**src/rtl/clock_period_meter.sv**
```systemverilog
// clock_period_meter
// Measures the toggle interval of a slow square wave in clock_in cycles.
// Reports the last half period (edge to edge, either polarity), the full
// period (sum of the last two halves), a lock flag when two consecutive halves
// match, and a timeout flag when the input stops toggling.
//
// Timing: an input transition is seen on the edge detector SYNC_STAGES+1
// cycles after it happens. The delay is the same for every edge, so measured
// intervals are unaffected. All outputs are registered and change together on
// the cycle after the edge is detected.

module clock_period_meter #(
   parameter int unsigned TIMEOUT_CYCLES = 1000000,  // 2 .. 2^32-1
   parameter int unsigned SYNC_STAGES    = 2         // 2 .. 4
) (
   input  logic        clock_in,
   input  logic        reset_n,
   input  logic        signal_in,
   input  logic        enable,
   output logic [31:0] half_period,
   output logic [31:0] full_period,
   output logic        measure_valid,
   output logic        locked,
   output logic        timeout
);

   typedef enum logic [2:0] {
      ST_IDLE     = 3'd0,  // disabled, counter parked at 0
      ST_ARM      = 3'd1,  // waiting for the first edge (not captured)
      ST_MEASURE1 = 3'd2,  // first capture pending, no previous half yet
      ST_MEASURE  = 3'd3,  // steady state, every edge captures
      ST_TMO      = 3'd4   // input stopped; next edge restarts
   } state_t;

   // Count value on the last cycle before timeout is declared.
   localparam logic [31:0] TMO_LAST = 32'(TIMEOUT_CYCLES - 32'd1);

   // ---------------------------------------------------------------------
   // Synchronizer and edge detector
   // ---------------------------------------------------------------------
   logic [SYNC_STAGES-1:0] sync_q;
   logic                   hist_q;
   logic                   edge_det;

   // Bring signal_in into the clock_in domain, then keep one history bit.
   // NOTE: sequential state uses non-blocking (<=) so every flop samples the
   // pre-edge value of its neighbour; blocking here would collapse the chain.
   always_ff @(posedge clock_in or negedge reset_n) begin
      if (!reset_n) begin
         sync_q <= '0;
         hist_q <= 1'b0;
      end else begin
         sync_q <= {sync_q[SYNC_STAGES-2:0], signal_in};
         hist_q <= sync_q[SYNC_STAGES-1];
      end
   end

   // Either polarity counts as an edge.
   assign edge_det = sync_q[SYNC_STAGES-1] ^ hist_q;

   // ---------------------------------------------------------------------
   // State and datapath registers
   // ---------------------------------------------------------------------
   state_t      state_q,   state_d;
   logic [31:0] cnt_q,     cnt_d;
   logic [31:0] half_q,    half_d;
   logic [31:0] full_q,    full_d;
   logic        valid_q,   valid_d;
   logic        locked_q,  locked_d;
   logic        timeout_q, timeout_d;

   logic [31:0] cnt_inc;   // saturating cnt+1, also the captured interval
   logic        tmo_hit;

   assign cnt_inc = (&cnt_q) ? cnt_q : cnt_q + 32'd1;
   assign tmo_hit = (cnt_q == TMO_LAST);

   // half_q doubles as the previous half period: it always holds the value
   // of the most recent capture, which is exactly what the lock compare and
   // the full-period sum need.

   // Next-state, counter and output logic.
   // NOTE: every variable gets a default before the case so no path leaves
   // one unassigned; a missed branch would otherwise infer a latch.
   always_comb begin
      state_d   = state_q;
      cnt_d     = cnt_q;
      half_d    = half_q;
      full_d    = full_q;
      valid_d   = 1'b0;
      locked_d  = locked_q;
      timeout_d = timeout_q;

      if (!enable) begin
         // Disable wins over everything: no capture on this cycle, flags
         // drop, measured values are held.
         state_d   = ST_IDLE;
         cnt_d     = '0;
         locked_d  = 1'b0;
         timeout_d = 1'b0;
      end else begin
         case (state_q)
            ST_IDLE: begin
               cnt_d   = '0;
               state_d = ST_ARM;
            end

            ST_ARM: begin
               if (edge_det) begin
                  // First edge only starts the interval count.
                  cnt_d   = '0;
                  state_d = ST_MEASURE1;
               end else begin
                  cnt_d = cnt_inc;
                  if (tmo_hit) begin
                     state_d   = ST_TMO;
                     timeout_d = 1'b1;
                     locked_d  = 1'b0;
                  end
               end
            end

            ST_MEASURE1: begin
               if (edge_det) begin
                  // No valid previous half yet: full_period is left alone.
                  half_d   = cnt_inc;
                  valid_d  = 1'b1;
                  locked_d = 1'b0;
                  cnt_d    = '0;
                  state_d  = ST_MEASURE;
               end else begin
                  cnt_d = cnt_inc;
                  if (tmo_hit) begin
                     state_d   = ST_TMO;
                     timeout_d = 1'b1;
                     locked_d  = 1'b0;
                  end
               end
            end

            ST_MEASURE: begin
               if (edge_det) begin
                  half_d   = cnt_inc;
                  full_d   = half_q + cnt_inc;   // 32-bit wrap is intended
                  valid_d  = 1'b1;
                  locked_d = (cnt_inc == half_q);
                  cnt_d    = '0;
               end else begin
                  cnt_d = cnt_inc;
                  if (tmo_hit) begin
                     state_d   = ST_TMO;
                     timeout_d = 1'b1;
                     locked_d  = 1'b0;
                  end
               end
            end

            ST_TMO: begin
               if (edge_det) begin
                  // Restart: this edge is a fresh starting point, not a
                  // capture, since the interval behind it is meaningless.
                  timeout_d = 1'b0;
                  cnt_d     = '0;
                  state_d   = ST_MEASURE1;
               end else begin
                  cnt_d = cnt_inc;
               end
            end

            default: begin
               state_d   = ST_IDLE;
               cnt_d     = '0;
               locked_d  = 1'b0;
               timeout_d = 1'b0;
            end
         endcase
      end
   end

   // Register state, counter and every output together.
   always_ff @(posedge clock_in or negedge reset_n) begin
      if (!reset_n) begin
         state_q   <= ST_IDLE;
         cnt_q     <= '0;
         half_q    <= '0;
         full_q    <= '0;
         valid_q   <= 1'b0;
         locked_q  <= 1'b0;
         timeout_q <= 1'b0;
      end else begin
         state_q   <= state_d;
         cnt_q     <= cnt_d;
         half_q    <= half_d;
         full_q    <= full_d;
         valid_q   <= valid_d;
         locked_q  <= locked_d;
         timeout_q <= timeout_d;
      end
   end

   assign half_period   = half_q;
   assign full_period   = full_q;
   assign measure_valid = valid_q;
   assign locked        = locked_q;
   assign timeout       = timeout_q;

endmodule
```
**config.mk**
```make
export PLATFORM = ihp-sg13g2
export DESIGN_NAME = clock_period_meter
export DESIGN_NICKNAME = d
export VERILOG_FILES = /design/src/rtl/clock_period_meter.sv
export SDC_FILE = /design/constraint.sdc
export NUM_CORES = 1
export LEC_CHECK = 0
export ABC_AREA = 0
export BUFFER_PORTS_ARGS = -buffer_cell sg13g2_buf_4
export CORE_MARGIN = 30
export CORE_UTILIZATION = 40
export CTS_CLUSTER_SIZE = 8
export DETAILED_ROUTE_END_ITERATION = 10
export GPL_ROUTABILITY_DRIVEN = 0
export HOLD_SLACK_MARGIN = 0.1
export MAX_ROUTING_LAYER = Metal4
export PLACE_DENSITY = 0.63
export SLEW_MARGIN = 20
export SYNTH_ARGS = -nofsm -noshare
export SYNTH_HDL_FRONTEND = slang
export SYNTH_SLANG_ARGS = --single-unit
```
**constraint.sdc**
```tcl
create_clock -name clock_in -period 3.36 [get_ports clock_in]
set_input_delay 0.168 -clock clock_in [delete_from_list [all_inputs] [get_ports clock_in]]
set_output_delay 0.168 -clock clock_in [all_outputs]
set_load 0.05 [all_outputs]
```
# Word level (Yosys, flattened, before mapping)
# Cells that the tools add are included.
# totals
input_bits	4
out_inout_bits	67
wordCells	61
reg_bits	105
# op_classes
n_reduce_logical	11
eq_ne	13
bitwise_logic	1
add_sub_neg	2
n_mux	25
# ops
operator	n
2-to-1 mux 32 bit	4
adder 32 x 1 -> 32 bit (second input constant)	1
adder 32 bit	1
== test 32 x 20 -> 1 bit (second input constant)	1
== test 32 bit	1
AND reduction 32 bit	1
2-to-1 mux 3 bit	6
one-hot mux 3 bit (5 select lines)	1
2-to-1 mux 1 bit	12
inequality test 3 bit (second input constant)	4
== test 3 x 2 -> 1 bit (second input constant)	2
AND reduction 3 bit	2
inequality test 2 bit (second input constant)	2
one-hot mux 1 bit (4 select lines)	1
AND reduction 2 bit	2
AND reduction 4 bit	1
OR reduction 2 bit	2
OR reduction 4 bit	1
== test 3 x 1 -> 1 bit (second input constant)	1
== test 3 bit (second input constant)	1
zero test 3 bit	1
inequality test 3 x 2 -> 1 bit (second input constant)	1
one-hot mux 1 bit (3 select lines)	1
OR reduction 3 bit	1
bitwise XOR 1 bit	1

# Depth between registers and ports, before layout
# Gate-level depths: netlist of the first run.
# logic_depth
word_depth	6
depth_mapped	22
ltp_nobuf	17

# Worst setup path after synthesis of the first run
# OpenSTA, ideal clock, no wires.
# synth_timing
path_type	reg2reg
start	register cnt_q[11]
end	register full_q[20] (netlist: full_period[20])
slack_ns	0.434
path_buffers	5
setup_ns	0.128
path_stages_with_launch	23
period_less_slack_ns	2.926
arrival_time_ns	2.798
path_cell_list	dfrbpq_1 -> buf_8 -> and4_1 -> buf_2 -> nand4_1 -> nor3_2 -> buf_8 -> nor2_2 -> o21ai_1 -> a21o_1 -> buf_8 -> a221oi_1 -> a221oi_1 -> a21o_1 -> a22oi_1 -> or3_1 -> buf_4 -> a221oi_1 -> nor3_1 -> o21ai_1 -> a21oi_2 -> xnor2_1 -> o21ai_1
# synth_between
elab_chain_cells	3
# synth_rtl
item	line_no	text
start, declared	65	logic [31:0] cnt_q, cnt_d;
start signal, assigned	192	cnt_q <= cnt_d;
adder 32 x 1 -> 32 bit or AND reduction 32 bit (tied branches)	75	assign cnt_inc = (&cnt_q) ? cnt_q : cnt_q + 32'd1;
2-to-1 mux 32 bit (*)	75	
adder 32 bit (*)	144	full_d = half_q + cnt_inc;
end signal, assigned	194	full_q <= full_d;
end, declared	67	logic [31:0] full_q, full_d;
# Every way passes the cells marked *; elsewhere a longest branch is shown, timed or not.
# A chain may end at the register's enable or synchronous reset.

# Final worst setup path of the first run
# Ends and elaborated chain as after synthesis.

==> impl_metrics.json, run 1 <==
{
  "status": "complete, but fails checks",
  "violations": "fanout limit",
  "p_per_area_mw_per_mm2": 227,
  "worstMarginPinSlew_ns": 0.415,
  "multi_input_area_mm2": 0.00695,
  "cp_max_fo": 7,
  "cp_cell_sequence": "and4_1 -> nand4_1 -> buf_1 -> nor3_2 -> buf_2 -> buf_1 -> o21ai_1 -> nand3_1 -> a21o_1 -> buf_1 -> a22oi_1 -> a221oi_1 -> a21o_1 -> a22oi_1 -> or3_1 -> a221oi_1 -> nor3_1 -> o21ai_1 -> a21oi_2 -> xnor2_1 -> o21ai_1",
  "maxCapViolCount": 0,
  "placed_cell_area_mm2": 0.0141,
  "io_buffer_count": 70,
  "yosysWarnings": 1,
  "grt_max_degree": 17,
  "syn-num-nets": 918,
  "rsz0062_at_grt": "true",
  "drc_errors": 0,
  "setup_viol": 0,
  "gr-usage-all-layers_pct": 9.01,
  "synthDistinctLibCells": 32,
  "hp-class": "flip-flop to flip-flop",
  "cts_max_level": 4,
  "finalPower_mw": 3.45,
  "avgViaCountPerCell": 6.42,
  "netlist.area_leader.share_pct": 39.3,
  "max_freq_mhz": 310,
  "layout-drive-gt1-share_pct": 10.7,
  "synth_top_area_cell": "dfrbpq_1",
  "num_vias": 6832,
  "synthSimpleGateAreaFrac_pct": 25.3,
  "synth_area_mm2": 0.0131,
  "vdd_drop_max_mv": 3.21,
  "grt_pass1_vias": 6743,
  "drtIter0Drc": 349,
  "synth-seq-cells": 105,
  "area_delta_synth_final_pct": 16.1,
  "root_buffer": "buf_8",
  "grt_overflow": 0,
  "initial_core_util_pct": 40.8,
  "insertedDiodeCount": 0,
  "fin_crit_ns": 3.23,
  "drv_slew": 0,
  "synthCells": 914,
  "p_leak_nw": 1120,
  "final_cells": 1065,
  "cts.sinks": 105,
  "max_slew_margin_pct": 83.5,
  "synth_compound_area_share_pct": 16.9,
  "die_w_um": 241,
  "synth_xor_area_share_pct": 8.76,
  "dpl.hpwl_um": 23200,
  "cp-start-kind": "flip-flop",
  "clkTransAtPathRegs_ns": 0.03,
  "design_area_mm2": 0.0152,
  "fillers": 1993,
  "critPathSlowestCell": "dfrbpq_1",
  "grt_pass1_wl_um": 43900,
  "rows": 47,
  "drt_wl_total_um": 29000,
  "dp_cells": 1011,
  "synthTopCellsByArea": "dfrbpq_1, o21ai_1, xnor2_1",
  "synth_mux_area_share_pct": 2.08,
  "coreArea_mm2": 0.0321,
  "regArea_mm2": 0.00514,
  "clk_latency_ns": 0.31,
  "finClkSkew_ns": 0.0236,
  "avgSynthCellArea_um2": 14.3,
  "synth_comb_area_leader": "simple AND/OR/NAND/NOR gates",
  "crit_type": "flip-flop to flip-flop",
  "die-area_mm2": 0.0580,
  "synth_flop_cell": "dfrbpq_1",
  "fin_crit_sh_pct": 96.0,
  "use_metal2_pct": 14.7,
  "cts_buffers": 17,
  "drv_fanout": 1,
  "synth_common_cells": "o21ai_1, nand2_1, dfrbpq_1",
  "cts_tree": "done",
  "antenna_found_initial": 0,
  "grt_util_metal4_pct": 0.0749,
  "cp_slowest_stage_delay_ns": 0.25,
  "wl_per_cell_um": 27.3,
  "crit_path_end_kind": "flip-flop",
  "tap_cells": 0,
  "busiest_layer": "Metal2",
  "cp.required_ns": 3.55,
  "use_metal3_pct": 11.6,
  "num_io_pins": 71,
  "die_h_um": 241,
  "crit_arrival_ns": 3.41,
  "hold_viol": 0,
  "fin_nets": 1064,
  "clock_path_buffers": 2,
  "synth_most_common_cell": "o21ai_1",
  "drtPass1Iterations": 4,
  "fin_hold_ws_ns": 0.193,
  "finish.utilization_pct": 47.4,
  "ant_nets": 0,
  "seq_area_frac_synth_pct": 39.3
}
## through the flow
| step | worst slack (ns) | TNS [ns] |
|---|---|---|
| 6_report | 0.133 | 0 |
| 5_1_grt | -0.0601 | -0.196 |
| 4_1_cts | 0.0179 | 0 |
| 3_5_place_dp | 0.0419 | 0 |
| 3_3_place_gp | 0.0998 | 0 |
| 2_1_floorplan | 0.434 | 0 |
## power by group
part           internal (mW)  switching, mW
Sequential              1.82         0.0584
Clock                  0.720          0.371
Combinational          0.165          0.313
Total                   2.70          0.743
## cell usage in the layout (no fill, tap or decap), drive strengths merged
master,Yosys,layout
a21o,22,22
a21oi,57,57
a221oi,14,14
a22oi,20,20
and2,33,33
and3,7,7
and4,6,6
buf,87,228
dfrbpq,105,105
dlygate4sd3,0,3
inv,35,42
mux2,15,15
nand2,107,107
nand2b,14,14
nand3,32,32
nand4,24,24
nor2,68,68
nor2b,12,12
nor3,27,27
nor4,24,24
o21ai,109,109
or2,13,13
or3,3,3
or4,1,1
xnor2,55,55
xor2,24,24
## worst max-delay path: cells and delay by family, from the launching register on
kind	cells	cell delay (ns)
compound gates	10	1.33
flops	1	0.25
simple gates	6	0.92
xor+xnor	1	0.11
buf+inv	4	0.53
## registers in the layout, summed over array words and instances, names as in the netlist
signal / flops
timeout: 1
half_period: 32
full_period: 32
measure_valid: 1
sync_q: 2
state_q: 3
locked: 1
cnt_q: 32
hist_q: 1
## kinds of logic after synthesis
kind of cell	count (synthesis)
AOI/OAI and AO/OA	222
DFF	105
and+or+nand+nor	371
muxes	15
buffers and inverters	122
xor gates and xnor gates	79
## timing repair
item	4_1_cts	5_1_grt
setup buffers	0	27
resized for setup	0	4
setup endpoints to repair	0	8
hold buffers	3	0
hold endpoints to repair	12	0
## cell type report
type,count,share of cell area (%)
inverter,35,1.25
clock buffer,17,4.93
timing repair buffer,214,14.0
sequential,105,33.8
clock inverter,7,0.251
multi-input combinational,687,45.7
## layer usage
metal   part of all wire [%]  wire length [um]
Metal2                    49             14400
Metal3                    48             14000
Metal4                   2.3               665
Metal5                     0                 0
## final timing paths
path,startpoint,end,slack [ns],cells after the start
min reg2reg,sync_q[0]$_DFF_PN0_,sync_q[1]$_DFF_PN0_,0.19,0
max in group asynchronous,reset_n,full_period[5]$_DFFE_PN0P_,1.96,6
max,cnt_q[11]$_DFF_PN0_,full_period[20]$_DFFE_PN0P_,0.13,21
min,sync_q[0]$_DFF_PN0_,sync_q[1]$_DFF_PN0_,0.19,0
min in group asynchronous,reset_n,full_period[21]$_DFFE_PN0P_,0.43,2
max reg2reg,cnt_q[11]$_DFF_PN0_,full_period[20]$_DFFE_PN0P_,0.13,21
Power figures use the tool's default switching activity.
==> run 2, diff against run 1 <==
--- a/config.mk
+++ b/config.mk
@@ -7,14 +7,16 @@
 export LEC_CHECK = 0
 export ABC_AREA = 0
 export BUFFER_PORTS_ARGS = -buffer_cell sg13g2_buf_4
+export CELL_PAD_IN_SITES_DETAIL_PLACEMENT = 2
+export CELL_PAD_IN_SITES_GLOBAL_PLACEMENT = 2
 export CORE_MARGIN = 30
-export CORE_UTILIZATION = 40
+export CORE_UTILIZATION = 39
 export CTS_CLUSTER_SIZE = 8
 export DETAILED_ROUTE_END_ITERATION = 10
 export GPL_ROUTABILITY_DRIVEN = 0
 export HOLD_SLACK_MARGIN = 0.1
 export MAX_ROUTING_LAYER = Metal4
-export PLACE_DENSITY = 0.63
+export PLACE_DENSITY = 0.87
 export SLEW_MARGIN = 20
 export SYNTH_ARGS = -nofsm -noshare
 export SYNTH_HDL_FRONTEND = slang
==> impl_metrics.json, run 2 (synthesized netlist as in run 1, its figures left out) <==
{
  "status": "complete, but fails checks",
  "violations": "fanout limit, setup timing",
  "drt_wl_total_um": 39800,
  "critPathSlowestCell": "a221oi_1",
  "cp-start-kind": "flip-flop",
  "cp_top_family": "compound AO/OA/AOI/OAI gates",
  "avgViaCountPerCell": 6.87,
  "fin_nets": 1104,
  "worstMarginPinSlew_ns": 0.523,
  "die-area_mm2": 0.0592,
  "drc_errors": 0,
  "crit_buf_inv": 4,
  "r2r_setup_slack_ns": -0.13,
  "p_sw_share_pct": 22.6,
  "cp.required_ns": 3.55,
  "cts_tree": "done",
  "cts_max_level": 4,
  "hp-start": "sync_q[0]$_DFF_PN0_",
  "ant_nets": 0,
  "insertedDiodeCount": 0,
  "gr-usage-all-layers_pct": 11.1,
  "max_freq_mhz": 287,
  "dp_cells": 1032,
  "drtPass1Iterations": 5,
  "pre_cts_slack_ns": 0.0265,
  "grt_pass1_vias": 7545,
  "root_buffer": "buf_8",
  "p_clk_share_pct": 31.9,
  "fin_crit_sh_pct": 104,
  "die_h_um": 243,
  "p_per_area_mw_per_mm2": 224,
  "io_buffer_count": 70,
  "layout_setup_ws_ns": -0.125,
  "fin_setup_tns_ns": -0.588,
  "fillers": 2198,
  "setup.worst_path.start": "cnt_q[25]$_DFF_PN0_",
  "drv_slew": 0,
  "fin_hold_ws_ns": 0.199,
  "num_vias": 7588,
  "cts.sinks": 105,
  "coreArea_mm2": 0.0332,
  "rows": 48,
  "intPower_mw": 2.70,
  "fin_crit_ns": 3.49,
  "drv_fanout": 1,
  "crit_top_cell": "a221oi_1",
  "final_cells": 1105,
  "pwr-share-comb_pct": 14.3,
  "max_slew_margin_pct": 79.2,
  "crit_type": "flip-flop to flip-flop",
  "mostFrequentLayoutCell": "buf_1",
  "crit_arrival_ns": 3.67,
  "area_delta_synth_final_pct": 19.0,
  "crit_path_end_kind": "flip-flop",
  "grt_pass1_wl_um": 54600,
  "setup_viol": 7,
  "dpl.hpwl_um": 28000,
  "finish.utilization_pct": 46.9,
  "grt_max_degree": 17,
  "power_frac_seq_pct": 53.8,
  "finClkSkew_ns": 0.00724,
  "hp-class": "flip-flop to flip-flop",
  "vdd_drop_max_mv": 9.68,
  "cp_slowest_stage_delay_ns": 0.31,
  "num_io_pins": 71,
  "cts_buffers": 17,
  "antenna_found_initial": 0,
  "maxCapViolCount": 0,
  "clock_path_buffers": 2,
  "cp_max_fo": 8,
  "p_leak_nw": 1170,
  "die_w_um": 243,
  "wl_per_cell_um": 36.0,
  "cp_cell_sequence": "nand4_1 -> buf_1 -> or3_1 -> nor3_2 -> buf_4 -> nor2_2 -> mux2_1 -> and4_1 -> a221oi_1 -> a21oi_1 -> a221oi_1 -> buf_2 -> o21ai_1 -> a22oi_1 -> a21o_1 -> nand4_1 -> buf_2 -> o21ai_1 -> a221oi_1 -> nor4_2 -> a21oi_1",
  "grt_overflow": 0,
  "clkTransAtPathRegs_ns": 0.03,
  "hold_viol": 0,
  "p_sw_mw": 0.788,
  "layout_common_cells": "buf_1, o21ai_1, nand2_1, dfrbpq_1, buf_4",
  "reg2reg_from": "cnt_q[25]$_DFF_PN0_",
  "layout-drive-gt1-share_pct": 12.9,
  "tap_cells": 0,
  "initial_core_util_pct": 39.5,
  "drtIter0Drc": 452,
  "clk_latency_ns": 0.31
}
## run 2: cell count changes in the layout (fill, tap and decap cells not counted), moves of 3 or more
cell      change
nand2_1       -3
buf_4         +5
buf_2        +12
nand2_2       +3
buf_1        +24
dfrbpq_2      +4
dfrbpq_1      -4
## run 2: repair_timing
action / CTS / global route
hold buffers: 3 / 0
endpoints found under the hold margin: 8 / 0
endpoints found under the setup margin: 3 / 9
pin swaps: 6 / 39
gates resized for setup: 0 / 34
setup buffers: 4 / 42
## run 2: path summary, 6_finish.rpt
| path | endpoint | cells past startpoint |
|---|---|---|
| worst min register to register | sync_q[1]$_DFF_PN0_ | 0 |
| min in group asynchronous | full_period[17]$_DFFE_PN0P_ | 2 |
| worst max register to register | full_period[29]$_DFFE_PN0P_ | 21 |
| worst min-delay path | sync_q[1]$_DFF_PN0_ | 0 |
| max in group asynchronous | cnt_q[10]$_DFF_PN0_ | 5 |
| worst max-delay path | full_period[29]$_DFFE_PN0P_ | 21 |
## run 2: worst reg2reg max path, stage delays in order (launching register included)
cell and delay (ns):
dfrbpq_1 0.24, nand4_1 0.22, buf_1 0.13, or3_1 0.21
nor3_2 0.13, buf_4 0.16, nor2_2 0.06, mux2_1 0.14
and4_1 0.12, a221oi_1 0.31, a21oi_1 0.16, a221oi_1 0.21
buf_2 0.15, o21ai_1 0.07, a22oi_1 0.14, a21o_1 0.13
nand4_1 0.22, buf_2 0.16, o21ai_1 0.11, a221oi_1 0.11
nor4_2 0.12, a21oi_1 0.05
## run 2: power by group through the flow
stage | clock network, mW | registers (mW) | logic (mW)
after floorplan | 0 | 2.01 | 0.168
after global placement | 0 | 1.89 | 0.484
after detailed placement | 0 | 1.89 | 0.496
after CTS | 1.12 | 1.88 | 0.502
after global routing | 1.17 | 1.89 | 0.542
final | 1.11 | 1.88 | 0.498
## run 2: per-stage QoR
step           power [mW]  area [um2]
6_report             3.49       15600
5_1_grt              3.61       15600
4_1_cts              3.50       15100
3_5_place_dp         2.39       14300
3_3_place_gp         2.38       14300
2_1_floorplan        2.17       13100
## run 2: area by class of cell
class	count	area, um2	share of cell area (%)
clock inverter	7	38.1	0.245
clock buffer	17	749	4.81
timing repair buffer	254	2470	15.8
inverter	35	191	1.22
multi-input combinational	687	6980	44.8
sequential	105	5150	33.1
## run 2: per-layer routing
layer / track usage (%) / wire (um)
Metal2: 20.2 / 21400
Metal3: 12.6 / 16500
Metal4: 0.207 / 1990
Metal5: - / 0
==> run 3, diff against run 2 <==
==> config.mk (replaced) <==
export PLATFORM = ihp-sg13g2
export DESIGN_NAME = clock_period_meter
export DESIGN_NICKNAME = d
export VERILOG_FILES = /design/src/rtl/clock_period_meter.sv
export SDC_FILE = /design/constraint.sdc
export NUM_CORES = 1
export LEC_CHECK = 0
export ABC_AREA = 1
export BUFFER_PORTS_ARGS = -buffer_cell sg13g2_buf_4
export CELL_PAD_IN_SITES_DETAIL_PLACEMENT = 2
export CELL_PAD_IN_SITES_GLOBAL_PLACEMENT = 2
export CORE_MARGIN = 30
export CORE_UTILIZATION = 37
export CTS_CLUSTER_SIZE = 8
export DETAILED_ROUTE_END_ITERATION = 10
export GPL_ROUTABILITY_DRIVEN = 0
export HOLD_SLACK_MARGIN = 0.1
export MAX_ROUTING_LAYER = Metal4
export PLACE_DENSITY = 0.86
export SYNTH_ARGS = -nofsm -noshare
export SYNTH_HDL_FRONTEND = slang
export SYNTH_SLANG_ARGS = --single-unit
==> impl_metrics.json, run 3 <==
{
  "finClkSkew_ns": 0.0168,
  "avgViaCountPerCell": 6.74,
  "gr-usage-all-layers_pct": 16.3,
  "drtPass1Iterations": 4,
  "grt_overflow": 0,
  "syn-num-nets": 827,
  "clk_latency_ns": 0.32,
  "crit_path_end_kind": "flip-flop",
  "drt_wl_total_um": 48100,
  "drc_errors": 0,
  "cts.sinks": 105,
  "rows": 45,
  "area_delta_synth_final_pct": 33.6,
  "synth-seq-cells": 105,
  "worstMarginPinSlew_ns": 0.706,
  "p_per_area_mw_per_mm2": 413,
  "dpl.hpwl_um": 21000,
  "rr_worst_depth": 32,
  "placed_cell_area_mm2": 0.0124,
  "crit_arrival_ns": 4.63,
  "wl_per_cell_um": 42.9,
  "root_buffer": "buf_8",
  "cp_max_fo": 4,
  "hp-class": "input port to flip-flop",
  "synthCells": 823,
  "maxCapViolCount": 0,
  "holdPathStages": 5,
  "clock_path_buffers": 2,
  "layout_setup_ws_ns": -1.08,
  "layout-drive-gt1-share_pct": 21.5,
  "grt_pass1_wl_um": 69100,
  "crit_top_cell": "buf_1",
  "die_h_um": 234,
  "fin_nets": 1119,
  "synth_most_common_cell": "nor2_1",
  "tap_cells": 0,
  "pre_cts_slack_ns": -0.160,
  "cp.required_ns": 3.55,
  "cp_slowest_stage_delay_ns": 0.32,
  "synth_area_mm2": 0.0112,
  "mostFrequentLayoutCell": "buf_1",
  "cp-start-kind": "flip-flop",
  "netlist.area_leader.share_pct": 46.1,
  "status": "complete, but fails checks",
  "design_area_mm2": 0.0149,
  "synthTopCellsByArea": "dfrbpq_1, nor2_1, a21oi_1",
  "io_buffer_count": 70,
  "synthDistinctLibCells": 32,
  "setup_viol": 33,
  "hold_viol": 0,
  "cts_buffers": 17,
  "max_slew_margin_pct": 71.8,
  "drv_slew": 0,
  "initial_core_util_pct": 37.9,
  "fin_crit_ns": 4.44,
  "vdd_drop_max_mv": 7.78,
  "layout_common_cells": "buf_1, nor2_1, inv_1, dfrbpq_1, a21oi_1",
  "synth_flop_cell": "dfrbpq_1",
  "grt_pass1_vias": 8101,
  "yosysWarnings": 1,
  "metal4_wirelength_um": 6960,
  "cts_max_level": 4,
  "avgSynthCellArea_um2": 13.6,
  "num_vias": 7547,
  "grt_max_degree": 17,
  "finalPower_mw": 6.15,
  "ant_nets": 0,
  "drv_fanout": 1,
  "num_io_pins": 71,
  "wl_metal2_um": 23700,
  "die_w_um": 234,
  "coreArea_mm2": 0.0295,
  "max_freq_mhz": 225,
  "seq_area_frac_synth_pct": 46.1,
  "wl_metal3_um": 17400,
  "antenna_found_initial": 0,
  "p_leak_nw": 986,
  "critPathSlowestCell": "nand4_1",
  "rsz0062_at_grt": "true",
  "cts_tree": "done",
  "fin_crit_sh_pct": 132,
  "synth_top_area_cell": "dfrbpq_1",
  "violations": "fanout limit, setup timing",
  "crit_type": "flip-flop to flip-flop",
  "synth_common_cells": "nor2_1, inv_1, dfrbpq_1",
  "clkTransAtPathRegs_ns": 0.04,
  "drtIter0Drc": 641,
  "die-area_mm2": 0.0546,
  "insertedDiodeCount": 0
}
[run 3: cell count changes after synthesis, sizes merged, moves of 16 or more]
cell,before,now
nor2,68,169
a22oi,20,2
o21ai,109,28
xnor2,55,28
a21o,22,6
inv,35,116
xor2,24,8
nand2,107,134
and2,33,8
buf,87,22
a21oi,57,90
[run 3: final timing paths]
check                               startpoint                          end  slack [ns]
max                         cnt_q[1]$_DFF_PN0_           locked$_DFFE_PN0P_       -1.08
min                                     enable           locked$_DFFE_PN0P_        0.16
max reg2reg                 cnt_q[1]$_DFF_PN0_           locked$_DFFE_PN0P_       -1.08
min reg2reg                sync_q[0]$_DFF_PN0_          sync_q[1]$_DFF_PN0_        0.22
max in group asynchronous              reset_n  full_period[31]$_DFFE_PN0P_        1.70
min in group asynchronous              reset_n  full_period[11]$_DFFE_PN0P_        0.46
[run 3: area by class of cell]
cell class	instances	area [um2]
Inverter	116	668
Timing Repair Buffer	295	2860
Fill cell	1935	14600
Sequential cell	105	5150
Clock buffer	17	749
Clock inverter	7	38.1
Multi-Input combinational cell	580	5450
[run 3: where the power goes]
group,internal (mW),switching [mW]
clock network,0.722,0.442
logic,0.825,1.70
registers,2.23,0.232
[run 3: stage by stage]
stage / TNS [ns] / util, % / hold WS (ns) / std cells
6_report: -15.25 / 50.6 / 0.162 / 1120
5_1_grt: -19.62 / 50.6 / 0.144 / 1120
4_1_cts: -0.968 / 51.4 / 0.127 / 1205
3_5_place_dp: -0.582 / 42.2 / 0.190 / 928
3_3_place_gp: 0 / 42.2 / 0.193 / 928
2_1_floorplan: 0 / - / 0.184 / 823
[run 3: cell families after synthesis]
logic type	Yosys count	share of synthesized area, %
flops	105	46.1
buf+inv	138	7.28
xor+xnor	36	4.68
simple gates	417	31.3
compound gates	127	10.6
[run 3: worst max-delay path: cells and delay by family, from the launching register on]
kind | cells | cell delay (ns)
AO/OA/AOI/OAI | 2 | 0.17
XOR/XNOR | 1 | 0.19
buffers and inverters | 14 | 1.23
flip-flops | 1 | 0.21
AND/OR/NAND/NOR | 15 | 2.52
[run 3: per-layer routing]
| layer | part of all wire [%] | global-route usage, % | up-vias |
|---|---|---|---|
| Metal5 | 0 | - | - |
| Metal4 | 14 | 4.78 | 0 |
| Metal3 | 36 | 14.2 | 531 |
| Metal2 | 49 | 30.4 | 3740 |
| Metal1 | - | - | 3276 |
[run 3: timing repair]
| action | 4_1_cts | 5_1_grt |
|---|---|---|
| setup buffers | 252 | 58 |
| hold buffers | 2 | 0 |
| pin swaps | 9 | 30 |
| setup endpoints to repair | 6 | 31 |
| endpoints found under the hold margin | 7 | 0 |
| resized for setup | 20 | 87 |
